==> config.mk <==
export PLATFORM = asap7
export DESIGN_NAME = sha256_w_schedule_flat
export DESIGN_NICKNAME = d
export VERILOG_FILES = /design/src/rtl/sha256_pkg.sv /design/src/rtl/sha256_w_schedule_if.sv /design/src/rtl/sha256_sigma.sv /design/src/rtl/sha256_w_schedule.sv /design/src/flat_wrapper.sv
export SDC_FILE = /design/constraint.sdc
export NUM_CORES = 1
export LEC_CHECK = 0
export CAP_MARGIN = 20
export CORE_UTILIZATION = 57
export CORNER = WC
export CTS_CLUSTER_SIZE = 24
export DETAILED_ROUTE_END_ITERATION = 10
export DONT_BUFFER_PORTS = 1
export PLACE_DENSITY_LB_ADDON = 0.2
export SLEW_MARGIN = 15
export SYNTH_ARGS = -nofsm -noshare
export SYNTH_HDL_FRONTEND = slang
export SYNTH_HIERARCHICAL = 1
export SYNTH_MINIMUM_KEEP_SIZE = 0
export SYNTH_SLANG_ARGS = --single-unit
==> constraint.sdc <==
# times in ps, capacitances in fF
create_clock -name clk -period 947 [get_ports clk]
set_input_delay 94.7 -clock clk [delete_from_list [all_inputs] [get_ports clk]]
set_output_delay 94.7 -clock clk [all_outputs]
set_load 1 [all_outputs]
==> src/rtl/sha256_pkg.sv <==
// Shared SHA-256 definitions for the message-schedule block and, later, the
// round engine.
//   MSG_WORDS     : 32-bit words per 512-bit message block
//   ROUNDS        : schedule words emitted per block
//   sched_state_e : message-schedule FSM states
//   sha256_s0/s1  : small sigma functions used by the W recurrence
package sha256_pkg;

  localparam int unsigned MSG_WORDS = 16;
  localparam int unsigned ROUNDS    = 64;

  typedef enum logic [2:0] {
    ST_IDLE,
    ST_FETCH,
    ST_DRAIN,
    ST_EMIT,
    ST_DONE
  } sched_state_e;

  function automatic logic [31:0] rotr32(input logic [31:0] x, input int unsigned n);
    return (x >> n) | (x << (32 - n));
  endfunction

  function automatic logic [31:0] sha256_s0(input logic [31:0] x);
    return rotr32(x, 7) ^ rotr32(x, 18) ^ (x >> 3);
  endfunction

  function automatic logic [31:0] sha256_s1(input logic [31:0] x);
    return rotr32(x, 17) ^ rotr32(x, 19) ^ (x >> 10);
  endfunction

endpackage

==> src/rtl/sha256_w_schedule_if.sv <==
// Signal bundle between the message-schedule block and its surroundings
// (start request, message memory, K memory, W stream to the round engine).
//   master : the schedule block (sha256_w_schedule)
//   slave  : requester / memories / round engine side
// Signals:
//   start, msg_block                       request and block select
//   msg_mem_enable, msg_mem_address        message-memory read port
//   msg_mem_data                           message-memory read data (1-cycle latency)
//   kmem_enable, kmem_address              K-memory read port
//   w_out, w_valid, w_index                schedule word stream
//   busy, sched_done                       status
interface sha256_w_schedule_if #(
  parameter int unsigned MSG_ADDR_WIDTH  = 4,
  parameter int unsigned KMEM_ADDR_WIDTH = 6
) ();

  // A zero-width block select is not legal; with a 4-bit address the single
  // spare bit simply falls off the top of the address.
  localparam int unsigned BLK_WIDTH = (MSG_ADDR_WIDTH > 4) ? MSG_ADDR_WIDTH - 4 : 1;

  logic                       start;
  logic [BLK_WIDTH-1:0]       msg_block;
  logic                       msg_mem_enable;
  logic [MSG_ADDR_WIDTH-1:0]  msg_mem_address;
  logic [31:0]                msg_mem_data;
  logic                       kmem_enable;
  logic [KMEM_ADDR_WIDTH-1:0] kmem_address;
  logic [31:0]                w_out;
  logic                       w_valid;
  logic [5:0]                 w_index;
  logic                       busy;
  logic                       sched_done;

  modport master (
    input  start, msg_block, msg_mem_data,
    output msg_mem_enable, msg_mem_address,
    output kmem_enable, kmem_address,
    output w_out, w_valid, w_index, busy, sched_done
  );

  modport slave (
    output start, msg_block, msg_mem_data,
    input  msg_mem_enable, msg_mem_address,
    input  kmem_enable, kmem_address,
    input  w_out, w_valid, w_index, busy, sched_done
  );

endinterface

==> src/rtl/sha256_sigma.sv <==
// Combinational SHA-256 small-sigma pair.
//   s0_in  -> s0_out = ROTR7 ^ ROTR18 ^ SHR3
//   s1_in  -> s1_out = ROTR17 ^ ROTR19 ^ SHR10
module sha256_sigma (
  input  logic [31:0] s0_in,
  input  logic [31:0] s1_in,
  output logic [31:0] s0_out,
  output logic [31:0] s1_out
);
  import sha256_pkg::*;

  always_comb begin
    s0_out = sha256_s0(s0_in);
    s1_out = sha256_s1(s1_in);
  end

endmodule

==> src/rtl/sha256_w_schedule.sv <==
// SHA-256 message-schedule source. On start, reads one 16-word block from
// message memory, then streams W[0..63] for 64 consecutive cycles with the
// K-memory read port driven one cycle ahead so K[t] lands alongside W[t].
// Ports:
//   clk    clock
//   reset  synchronous, active-high
//   bus    sha256_w_schedule_if.master (memories, start, W stream, status)
// All interface outputs are registered and reset to 0.
module sha256_w_schedule #(
  parameter int unsigned MSG_ADDR_WIDTH  = 4,
  parameter int unsigned KMEM_ADDR_WIDTH = 6,
  parameter int unsigned ROUNDS          = 64
) (
  input  logic                       clk,
  input  logic                       reset,
  sha256_w_schedule_if.master        bus
);
  import sha256_pkg::*;

  localparam int unsigned BLK_WIDTH = (MSG_ADDR_WIDTH > 4) ? MSG_ADDR_WIDTH - 4 : 1;
  localparam logic [5:0]  LAST_T    = 6'(ROUNDS - 1);
  localparam logic [5:0]  LAST_K    = 6'(MSG_WORDS - 1);

  sched_state_e          state_q, state_n;
  logic [5:0]            cnt_q, cnt_n;
  logic [BLK_WIDTH-1:0]  blk_q, blk_n;
  logic                  rd_pending_q;
  logic [31:0]           window_q [MSG_WORDS];
  logic [31:0]           s0_w, s1_w, w_new;
  logic [MSG_ADDR_WIDTH-1:0] addr_n;
  logic                  k_next_n;

  sha256_sigma u_sigma (
    .s0_in  (window_q[1]),
    .s1_in  (window_q[14]),
    .s0_out (s0_w),
    .s1_out (s1_w)
  );

  // window_q[0] holds W[t] during EMIT, so W[t+16] uses slots 14, 9, 1, 0.
  assign w_new = s1_w + window_q[9] + s0_w + window_q[0];

  always_ff @(posedge clk) begin
    if (reset) begin
      state_q <= ST_IDLE;
      cnt_q   <= '0;
      blk_q   <= '0;
    end else begin
      state_q <= state_n;
      cnt_q   <= cnt_n;
      blk_q   <= blk_n;
    end
  end

  always_comb begin
    state_n = state_q;
    cnt_n   = cnt_q;
    blk_n   = blk_q;
    unique case (state_q)
      ST_IDLE: begin
        if (bus.start) begin
          state_n = ST_FETCH;
          cnt_n   = '0;
          blk_n   = bus.msg_block;
        end
      end
      ST_FETCH: begin
        if (cnt_q == LAST_K) begin
          state_n = ST_DRAIN;
          cnt_n   = '0;
        end else begin
          cnt_n = cnt_q + 6'd1;
        end
      end
      ST_DRAIN: begin
        state_n = ST_EMIT;
        cnt_n   = '0;
      end
      ST_EMIT: begin
        if (cnt_q == LAST_T) begin
          state_n = ST_DONE;
          cnt_n   = '0;
        end else begin
          cnt_n = cnt_q + 6'd1;
        end
      end
      ST_DONE: state_n = ST_IDLE;
      default: state_n = ST_IDLE;
    endcase
  end

  // Outputs are registered from the next state so they line up with the
  // state they describe.
  always_comb begin
    addr_n   = MSG_ADDR_WIDTH'({blk_n, cnt_n[3:0]});
    k_next_n = (state_n == ST_EMIT) && (cnt_n != LAST_T);
  end

  // Captured words are shifted in at the tail rather than written to slot k;
  // after 16 captures slot k still holds word k, and EMIT reuses the same
  // shift. w_out takes slot 1 because the shift happens on the same edge.
  always_ff @(posedge clk) begin
    if (reset) begin
      rd_pending_q        <= 1'b0;
      for (int unsigned i = 0; i < MSG_WORDS; i++) window_q[i] <= '0;
      bus.msg_mem_enable  <= 1'b0;
      bus.msg_mem_address <= '0;
      bus.kmem_enable     <= 1'b0;
      bus.kmem_address    <= '0;
      bus.w_out           <= '0;
      bus.w_valid         <= 1'b0;
      bus.w_index         <= '0;
      bus.busy            <= 1'b0;
      bus.sched_done      <= 1'b0;
    end else begin
      // Read data trails the FETCH cycle that issued its address by one.
      rd_pending_q <= (state_q == ST_FETCH);

      if (rd_pending_q || (state_q == ST_EMIT)) begin
        for (int unsigned i = 0; i < MSG_WORDS - 1; i++) window_q[i] <= window_q[i+1];
        window_q[MSG_WORDS-1] <= rd_pending_q ? bus.msg_mem_data : w_new;
      end

      bus.msg_mem_enable  <= (state_n == ST_FETCH);
      bus.msg_mem_address <= (state_n == ST_FETCH) ? addr_n : '0;
      bus.kmem_enable     <= (state_n == ST_DRAIN) || k_next_n;
      bus.kmem_address    <= k_next_n ? KMEM_ADDR_WIDTH'(cnt_n + 6'd1) : '0;
      bus.w_valid         <= (state_n == ST_EMIT);
      bus.w_index         <= (state_n == ST_EMIT) ? cnt_n : '0;
      bus.w_out           <= (state_n == ST_EMIT) ? window_q[1] : '0;
      bus.busy            <= (state_n != ST_IDLE);
      bus.sched_done      <= (state_n == ST_DONE);
    end
  end

endmodule
==> src/flat_wrapper.sv <==
// flat-port wrapper written by rule: the top's interface ports become plain ports
module sha256_w_schedule_flat import sha256_pkg::*;
#(
  parameter int unsigned MSG_ADDR_WIDTH  = 4,
  parameter int unsigned KMEM_ADDR_WIDTH = 6,
  parameter int unsigned ROUNDS          = 64
)
  (clk, reset, bus_start, bus_msg_block, bus_msg_mem_data, bus_msg_mem_enable, bus_msg_mem_address, bus_kmem_enable, bus_kmem_address, bus_w_out, bus_w_valid, bus_w_index, bus_busy, bus_sched_done);
  sha256_w_schedule_if #(.MSG_ADDR_WIDTH(MSG_ADDR_WIDTH), .KMEM_ADDR_WIDTH(KMEM_ADDR_WIDTH)) bus_i ();
  input  logic clk;
  input  logic reset;
  input wire logic [$bits(bus_i.start)-1:0] bus_start;
  input wire logic [$bits(bus_i.msg_block)-1:0] bus_msg_block;
  input wire logic [$bits(bus_i.msg_mem_data)-1:0] bus_msg_mem_data;
  output wire logic [$bits(bus_i.msg_mem_enable)-1:0] bus_msg_mem_enable;
  output wire logic [$bits(bus_i.msg_mem_address)-1:0] bus_msg_mem_address;
  output wire logic [$bits(bus_i.kmem_enable)-1:0] bus_kmem_enable;
  output wire logic [$bits(bus_i.kmem_address)-1:0] bus_kmem_address;
  output wire logic [$bits(bus_i.w_out)-1:0] bus_w_out;
  output wire logic [$bits(bus_i.w_valid)-1:0] bus_w_valid;
  output wire logic [$bits(bus_i.w_index)-1:0] bus_w_index;
  output wire logic [$bits(bus_i.busy)-1:0] bus_busy;
  output wire logic [$bits(bus_i.sched_done)-1:0] bus_sched_done;
  assign bus_i.start = bus_start;
  assign bus_i.msg_block = bus_msg_block;
  assign bus_i.msg_mem_data = bus_msg_mem_data;
  assign bus_msg_mem_enable = bus_i.msg_mem_enable;
  assign bus_msg_mem_address = bus_i.msg_mem_address;
  assign bus_kmem_enable = bus_i.kmem_enable;
  assign bus_kmem_address = bus_i.kmem_address;
  assign bus_w_out = bus_i.w_out;
  assign bus_w_valid = bus_i.w_valid;
  assign bus_w_index = bus_i.w_index;
  assign bus_busy = bus_i.busy;
  assign bus_sched_done = bus_i.sched_done;
  sha256_w_schedule #(.MSG_ADDR_WIDTH(MSG_ADDR_WIDTH), .KMEM_ADDR_WIDTH(KMEM_ADDR_WIDTH), .ROUNDS(ROUNDS)) u_core (.clk(clk), .reset(reset), .bus(bus_i));
endmodule
* After elaboration in Yosys (flattened, before gate mapping)
Memory sizes are Yosys's and may differ from the RTL's.
Cells that the tools add are included.
** Storage, ports and cells
- Memories kept :: 1
- Output and inout bits :: 53
- Input bits :: 36
- Register bits :: 63
- RAM bits :: 512
** Memories
- u_core.window_q :: depth 16, bits a word 32, rd ports 16, clocked after Yosys merged registers in 0, write ports 16, line sha256_w_schedule.sv:28 : logic [31:0] window_q [MSG_WORDS];
** Cells by class
- Reduce and logical (&&, ||, !) cells :: 8
- Add/sub/neg operators :: 5
- Mux-type cells :: 30
- Equal/unequal tests :: 10
- Bitwise gates (word level) :: 27
** Operator list (count)
- 2-to-1 mux 32 bit :: 17
- adder 32 bit :: 3
- bitwise XOR 32 bit :: 2
- bitwise OR 13 x 32 -> 32 bit :: 1
- bitwise OR 14 x 32 -> 32 bit :: 1
- bitwise OR 15 x 32 -> 32 bit :: 1
- bitwise OR 25 x 32 -> 32 bit :: 1
- bitwise XOR 32 x 22 -> 32 bit :: 1
- bitwise XOR 32 x 29 -> 32 bit :: 1
- one-hot mux 6 bit (4 select lines) :: 1
- 2-to-1 mux 6 bit :: 3
- bitwise OR 1 bit :: 16
- adder 6 x 1 -> 6 bit, second input constant :: 2
- equality test 3 x 2 -> 1 bit, second input constant :: 4
- one-hot mux 3 bit (4 select lines) :: 1
- 2-to-1 mux 3 bit :: 3
- equality test 3 x 1 -> 1 bit, second input constant :: 2
- equality test 6 x 4 -> 1 bit, second input constant :: 1
- equality test 6 bit, second input constant :: 1
- inequality test 6 bit, second input constant :: 1
- OR reduction 2 bit :: 3
- 2-to-1 mux 1 bit :: 5
- equality test 3 bit, second input constant :: 1
- zero test 3 bit :: 1
- 4 further kinds :: 7

* Logic depth before layout (Yosys ltp)
Gate-level depths: netlist (run 1).
- Word-level depth :: 8
- Depth in mapped cells :: 17

* Cells and area by module
The synthesis (run 1) kept the hierarchy.
** By module, submodules not included
- sha256_w_schedule :: cells each 1991, instances 1, area each 324.682 sq um, sequential area each 167.378 sq um
- sha256_sigma :: cells each 115, instances 1, area each 19.931 sq um, sequential area each 0.000 sq um

* Worst setup path after synthesis (run 1)
OpenSTA, ideal clock, no wires.
- Path kind :: flip-flop to flip-flop
- From :: memory u_core.window_q[1][19], in the netlist u_core/window_q[0][51]
- To :: memory u_core.window_q[15][31], in the netlist u_core/window_q[0][511]
- Cell stages (with the launch flop) :: 18
- Data arrival time :: 954.8 ps
- Setup slack :: -18.7 ps
- Clock period less this slack :: 965.7 ps
- Setup time :: 10.9 ps
- Path through :: DFFHQNx1 > INVx1 > XNOR2x1 > XNOR2x1 > FAx1 > INVx1 > FAx1 > OR3x1 > INVx1 > FAx1 > MAJx2 > MAJx2 > OA211x2 > OA31x2 > OA21x2 > OA211x2 > XNOR2x1 > AO222x2
** RTL lines (line)
- start: declaration :: sha256_w_schedule.sv:28

==> results of run 1 <==
layer usage:
metal	GRT usage [%]	vias to the layer above	wire length [um]
M1	-	7170	-
M2	25.74	11180	2366
M3	23.35	901	3371
M4	1.744	122	584
M5	2.195	0	168
M6	0	0	0
M7	0	-	0
logic make-up after synthesis:
family / after synthesis / synth area share [%]
compound gates: 629 / 25.49
xor+xnor: 189 / 9.278
fa+ha+maj: 85 / 4.548
buf+inv: 409 / 6.321
flops: 574 / 48.57
simple gates: 220 / 5.796
worst paths after layout:
kind | startpoint | endpoint | slack (ps) | cells past startpoint
worst max-delay path | u_core/window_q[0][448]$_SDFFCE_PP0P_ | u_core/window_q[0][505]$_SDFFCE_PP0P_ | 20 | 15
worst min register to register | u_core/window_q[0][261]$_SDFFCE_PN0P_ | u_core/window_q[0][229]$_SDFFCE_PN0P_ | 67 | 1
worst min-delay path | bus_msg_mem_data[5] | u_core/window_q[0][485]$_SDFFCE_PP0P_ | 8 | 4
worst max register to register | u_core/window_q[0][448]$_SDFFCE_PP0P_ | u_core/window_q[0][505]$_SDFFCE_PP0P_ | 20 | 15
what timing repair did:
action                                  CTS  global route
cloned                                    0             0
hold endpoints to repair                 43             0
pin swaps                                11            21
resized for setup                         1            13
hold buffers                             60             0
setup buffers                            18            17
endpoints found under the setup margin   13            18
worst min-delay path, stage by stage:
cell and delay (ps):
BUFx2 24, NOR2x1 15, AO21x1 28, OAI22x1 15
power by group through the flow:
stage / logic, mW / clock network (mW) / registers (mW)
5_1_grt: 0.0521 / 0.429 / 0.570
2_1_floorplan: 0.0433 / 0 / 0.590
6_report: 0.0500 / 0.408 / 0.571
3_3_place_gp: 0.0453 / 0 / 0.590
3_5_place_dp: 0.0456 / 0 / 0.590
4_1_cts: 0.0497 / 0.413 / 0.571
per-stage QoR:
| step | utilization [%] | hold slack (ps) |
|---|---|---|
| floorplan | - | 75.35 |
| detailed placement | 58.45 | 77.29 |
| global placement | 58.45 | 77.02 |
| global route | 62.04 | 1.161 |
| finish | 62.04 | 7.728 |
| CTS | 61.77 | 2.495 |
state kept, by name (all words and copies together), names as in the netlist:
name / cells
u_core/bus.w_out: 32
u_core/bus.busy: 1
u_core/bus.msg_mem_enable: 1
u_core/bus.msg_mem_address: 4
u_core/bus.w_index: 6
u_core/bus.kmem_enable: 1
u_core/bus.kmem_address: 6
u_core/state_q: 3
u_core/rd_pending_q: 1
u_core/window_q: 512
u_core/bus.w_valid: 1
u_core/cnt_q: 6
placed cells by master, fill, tap and decap left out, types with 10 or more instances in the layout:
master,synthesis,final
DFFHQNx1,574,573
OAI22x1,447,447
INVx1,280,264
BUFx2,126,149
XNOR2x1,114,114
FAx1,62,62
AO22x1,50,50
OA21x2,45,45
AND3x1,43,43
XNOR2x2,38,38
OR2x2,37,37
XOR2x2,37,37
AND2x2,35,35
NAND2x1,30,29
BUFx16f,0,28
NOR2x1,28,28
AO21x1,26,26
BUFx3,0,26
MAJx2,23,23
OR3x1,19,19
INVx2,1,17
OR4x1,16,16
AO222x2,14,14
OA211x2,11,11
OAI21x1,11,11
BUFx6f,2,10
cell type report:
cell class | count | share of cell area (%)
clock inverter | 8 | 0.3866
tap | 180 | 1.420
clock buffer | 47 | 3.341
inverter | 281 | 3.393
sequential | 574 | 45.29
multi-input combinational | 1123 | 42.08
timing repair buffer | 189 | 4.087
==> results.tsv, run 1 <==
metric	value	unit
outcome	finished, final reports clean	
row cnt	90	
slew margin rel.	23.19	%
critical path class	flop to flop	
cell-internal power	799.8	uW
post-placement cell count	2252	
WP data arrival	1065	ps
family with the most delay on the worst path	XOR/XNOR gates	
register area	167.4	um2
layout cell share with drive strength beyond 1	23.36	%
clk_skew	18.96	ps
Post-Route WL	6.491	mm
routed vias	19380	
CTS tree	done	
Critical Path Slowest Stage Cell	DFFHQNx1	
Die X	26.59	um
CTS clk-pin slew, worst paths	25	ps
area leader, netlist	DFFHQNx1	
Yosys reg bits	574	
crit path cell chain	INVx1 > XNOR2x1 > XNOR2x1 > FAx1 > INVx1 > FAx1 > BUFx3 > XNOR2x2 > OR4x1 > OR4x1 > OA22x2 > AND2x2 > OA21x2 > XNOR2x1 > AO222x2	
FFs w/ async S/R, synth	0	%
Comb power frac	4.9	%
Clock Power Share	39.7	%
leak pwr	4568	nW
GPL Wtd Cong	0.6101	
hpwl dp	4.738	mm
critical path fanouts, max	6	
Seq pwr share	55.5	%
total power after layout	1.029	mW
Hold Fails Final Rpt	0	
peak supply drop	0.001682	V
Synth top cells by count	DFFHQNx1 (574), OAI22x1 (447), INVx1 (280)	
post-route cell area	369.6	um2
FILL cells	2681	
syn avg cell area	0.1636	um2
CP peak stage delay	105	ps
pwr/cell area	2784	nW/um2
io pins	89	
Antenna Cells	0	
final number of setup-violating endpoints	0	
Setup TNS	0	ps
fin. max-slew vios	0	
crit end category	flop	
First DRT Iteration DRCs	717	
Syn Inst Count	2106	
IO buf count	0	
CTS buffer count	31	
Worst-Skew Late Latency	151	ps
remaining antenna violation count	0	
Worst EP required	1085	ps
aggregate global-route resource usage	10.93	%
post-synthesis cell type count	36	
Initial Util	57.85	%
Netlist Area Pre-Place	344.6	um2
max_cap viols	0	
vias in the first global route	17760	
H-tree depth	1	
Clock Tree Buf Depth	3	
net switching power	224.4	uW
Via density	8.066	
RSZ-0062 raised after global routing	false	
Synth top area share	48.57	%
height of the die	26.59	um
TritonRoute pass-1 iters	4	
fin cells	2402	
Post-Syn Nets	2204	
crit share post-route	97.85	%
Crit path top cell by count	XNOR2x1	
CTS sink cnt	574	
Tightest Hold Check Type	primary input to flop	
Place WS	-27.46	ps
Root Buffer	BUFx8	
Syn. warnings	34	
measured slew at the worst slew-check pin	245.8	ps
NumNets Final	2298	
dpl cell area	348.2	um2
post-layout worst setup margin	20.34	ps
multi-input logic area	155.5	um2
pin count of the biggest net entering global routing	71	
worst path bufs/invs	3	
Sw Ratio	21.81	%
clock period minus worst slack	926.7	ps
type of origin of the critical path	flop	
Area Growth Syn to Fin	7.243	%
max frequency	1079	MHz
Core ar.	595.7	um2
first-pass GRT wire length	9.927	mm
most frequent cell after synthesis	DFFHQNx1	
die area	706.9	um2
sequential share of the synthesized area	48.57	%
top post-synthesis cells by area	DFFHQNx1 (49%), OAI22x1 (19%), XNOR2x1 (5.8%), FAx1 (3.7%), INVx1 (3.6%)	
gr ovfl total	0	
# DRC	0	
Synth Flop Type	DFFHQNx1	
wire per inst	2.702	um
Note: power is estimated with default switching activity, not from simulation.
==> inputs of run 2 (changes only) <==
--- a/config.mk
+++ b/config.mk
@@ -5,8 +5,8 @@
 export SDC_FILE = /design/constraint.sdc
 export NUM_CORES = 1
 export LEC_CHECK = 0
-export CAP_MARGIN = 20
-export CORE_UTILIZATION = 57
+export CAP_MARGIN = 40
+export CORE_UTILIZATION = 37
 export CORNER = WC
 export CTS_CLUSTER_SIZE = 24
 export DETAILED_ROUTE_END_ITERATION = 10
==> results.tsv, run 2 (same netlist as run 1, synthesis figures left out) <==
metric	value	unit
outcome	finished, final reports clean	
Worst-Skew Late Latency	133	ps
pin count of the biggest net entering global routing	74	
cell-internal power	832.6	uW
critical path fanouts, max	5	
hpwl dp	5.266	mm
CTS tree	done	
clk_skew	13.76	ps
biggest registers after layout	u_core/window_q x512, u_core/bus.w_out x32	
die area	1057	um2
# DRC	0	
fin cells	2517	
Core ar.	921.0	um2
io pins	89	
measured slew at the worst slew-check pin	266.2	ps
max_cap viols	0	
register area	167.4	um2
Via density	7.679	
M3 wire length	3.739	mm
CTS buffer count	34	
routed vias	19330	
gr ovfl total	0	
final core occ	40.76	%
WP data arrival	1049	ps
Tightest Hold Check Type	primary input to flop	
CTS clk-pin slew, worst paths	24	ps
Sw Ratio	21.70	%
WL M2	2.784	mm
fin. max-slew vios	0	
vias in the first global route	17820	
Seq pwr share	53.4	%
post-placement cell count	2378	
GPL Wtd Cong	0.5913	
aggregate global-route resource usage	7.902	%
pwr/cell area	2849	nW/um2
slew margin rel.	16.81	%
crit end category	flop	
crit share post-route	97.93	%
remaining antenna violation count	0	
Antenna Cells	0	
commonest cells after routing, fill and taps aside	DFFHQNx1 (573), OAI22x1 (447), INVx1 (264)	
NumNets Final	2310	
multi-input logic area	155.5	um2
Hold Fails Final Rpt	0	
Initial Util	37.42	%
IO buf count	0	
Worst EP required	1069	ps
CTS sink cnt	574	
leak pwr	4646	nW
Clock Power Share	41.9	%
M4 WL	402	um
TritonRoute pass-1 iters	4	
First DRT Iteration DRCs	578	
Comb power frac	4.7	%
max reg flops	512	
RSZ-0062 raised after global routing	true	
wire per inst	2.810	um
critical path class	flop to flop	
commonest non-fill, non-tap cell in the layout	DFFHQNx1	
Die X	32.52	um
net switching power	232.1	uW
layout cell share with drive strength beyond 1	23.84	%
Post-Route WL	7.072	mm
Setup TNS	0	ps
first-pass GRT wire length	10.60	mm
clock period minus worst slack	927.4	ps
Root Buffer	BUFx8	
H-tree depth	2	
row cnt	112	
type of origin of the critical path	flop	
max frequency	1078	MHz
height of the die	32.52	um
Clock Tree Buf Depth	3	
peak supply drop	0.001463	V
final number of setup-violating endpoints	0	
Area Growth Syn to Fin	8.927	%
Largest Register	u_core/window_q	
FILL cells	4122	
==> run 2: final timing paths <==
path | from | to | slack, ps | depth (start not counted)
max reg2reg | u_core/window_q[0][472]$_SDFFCE_PP0P_ | u_core/window_q[0][511]$_SDFFCE_PP0P_ | 20 | 16
max | u_core/window_q[0][472]$_SDFFCE_PP0P_ | u_core/window_q[0][511]$_SDFFCE_PP0P_ | 20 | 16
min | bus_msg_mem_data[27] | u_core/window_q[0][507]$_SDFFCE_PP0P_ | 9 | 2
min reg2reg | u_core/window_q[0][338]$_SDFFCE_PP0P_ | u_core/window_q[0][306]$_SDFFCE_PN0P_ | 72 | 1
==> run 2: cell type report <==
class,instances,share of cell area (%)
Clock inverter,6,0.2913
Clock buffer,54,3.810
Tap cell,281,2.183
Sequential cell,574,44.59
Timing Repair Buffer,198,4.354
Multi-Input combinational cell,1123,41.43
Inverter,281,3.340
==> run 2: worst max-delay path, cell delays in order (launching register included) <==
cell	delay, ps
DFFHQNx1	89
INVx2	35
BUFx6f	35
XNOR2x1	34
XNOR2x1	41
FAx1	87
INVx1	35
FAx1	112
BUFx3	42
XNOR2x1	44
OR4x1	67
OA211x2	57
OA31x2	44
OA21x2	44
OA211x2	53
XNOR2x1	33
AO222x2	62
==> run 2: routing by layer <==
metal / part of all wire (%) / GRT usage (%)
M2: 39 / 18.39
M3: 53 / 17.12
M4: 5.7 / 1.336
M5: 2.1 / 1.311
M6: 0 / 0
M7: 0 / 0
==> run 2: power by group through the flow <==
stage / clock [mW] / combinational [mW] / sequential, mW
6_report: 0.448 / 0.0504 / 0.571
5_1_grt: 0.471 / 0.0526 / 0.571
2_1_floorplan: 0 / 0.0433 / 0.590
3_5_place_dp: 0 / 0.0467 / 0.590
3_3_place_gp: 0 / 0.0465 / 0.590
4_1_cts: 0.454 / 0.0494 / 0.571
==> run 2: stage by stage <==
| step | area, um2 | hold WS [ps] | power (mW) | setup WS (ps) |
|---|---|---|---|---|
| 5_1_grt | 375.4 | 0.1396 | 1.095 | -0.8947 |
| 3_5_place_dp | 353.4 | 77.01 | 0.6371 | -21.70 |
| 2_1_floorplan | 344.7 | 75.35 | 0.6334 | 0.8883 |
| 4_1_cts | 372.8 | 0.2668 | 1.075 | 4.022 |
| 6_report | 375.4 | 8.652 | 1.069 | 19.61 |
| 3_3_place_gp | 353.4 | 77.62 | 0.6369 | -21.77 |
==> run 2: repair_timing <==
action,in CTS,in global routing
setup buffers,19,18
pin swaps,12,18
hold endpoints to repair,40,8
gates resized for setup,2,10
endpoints found under the setup margin,16,16
cloned,0,0
hold buffers,32,8
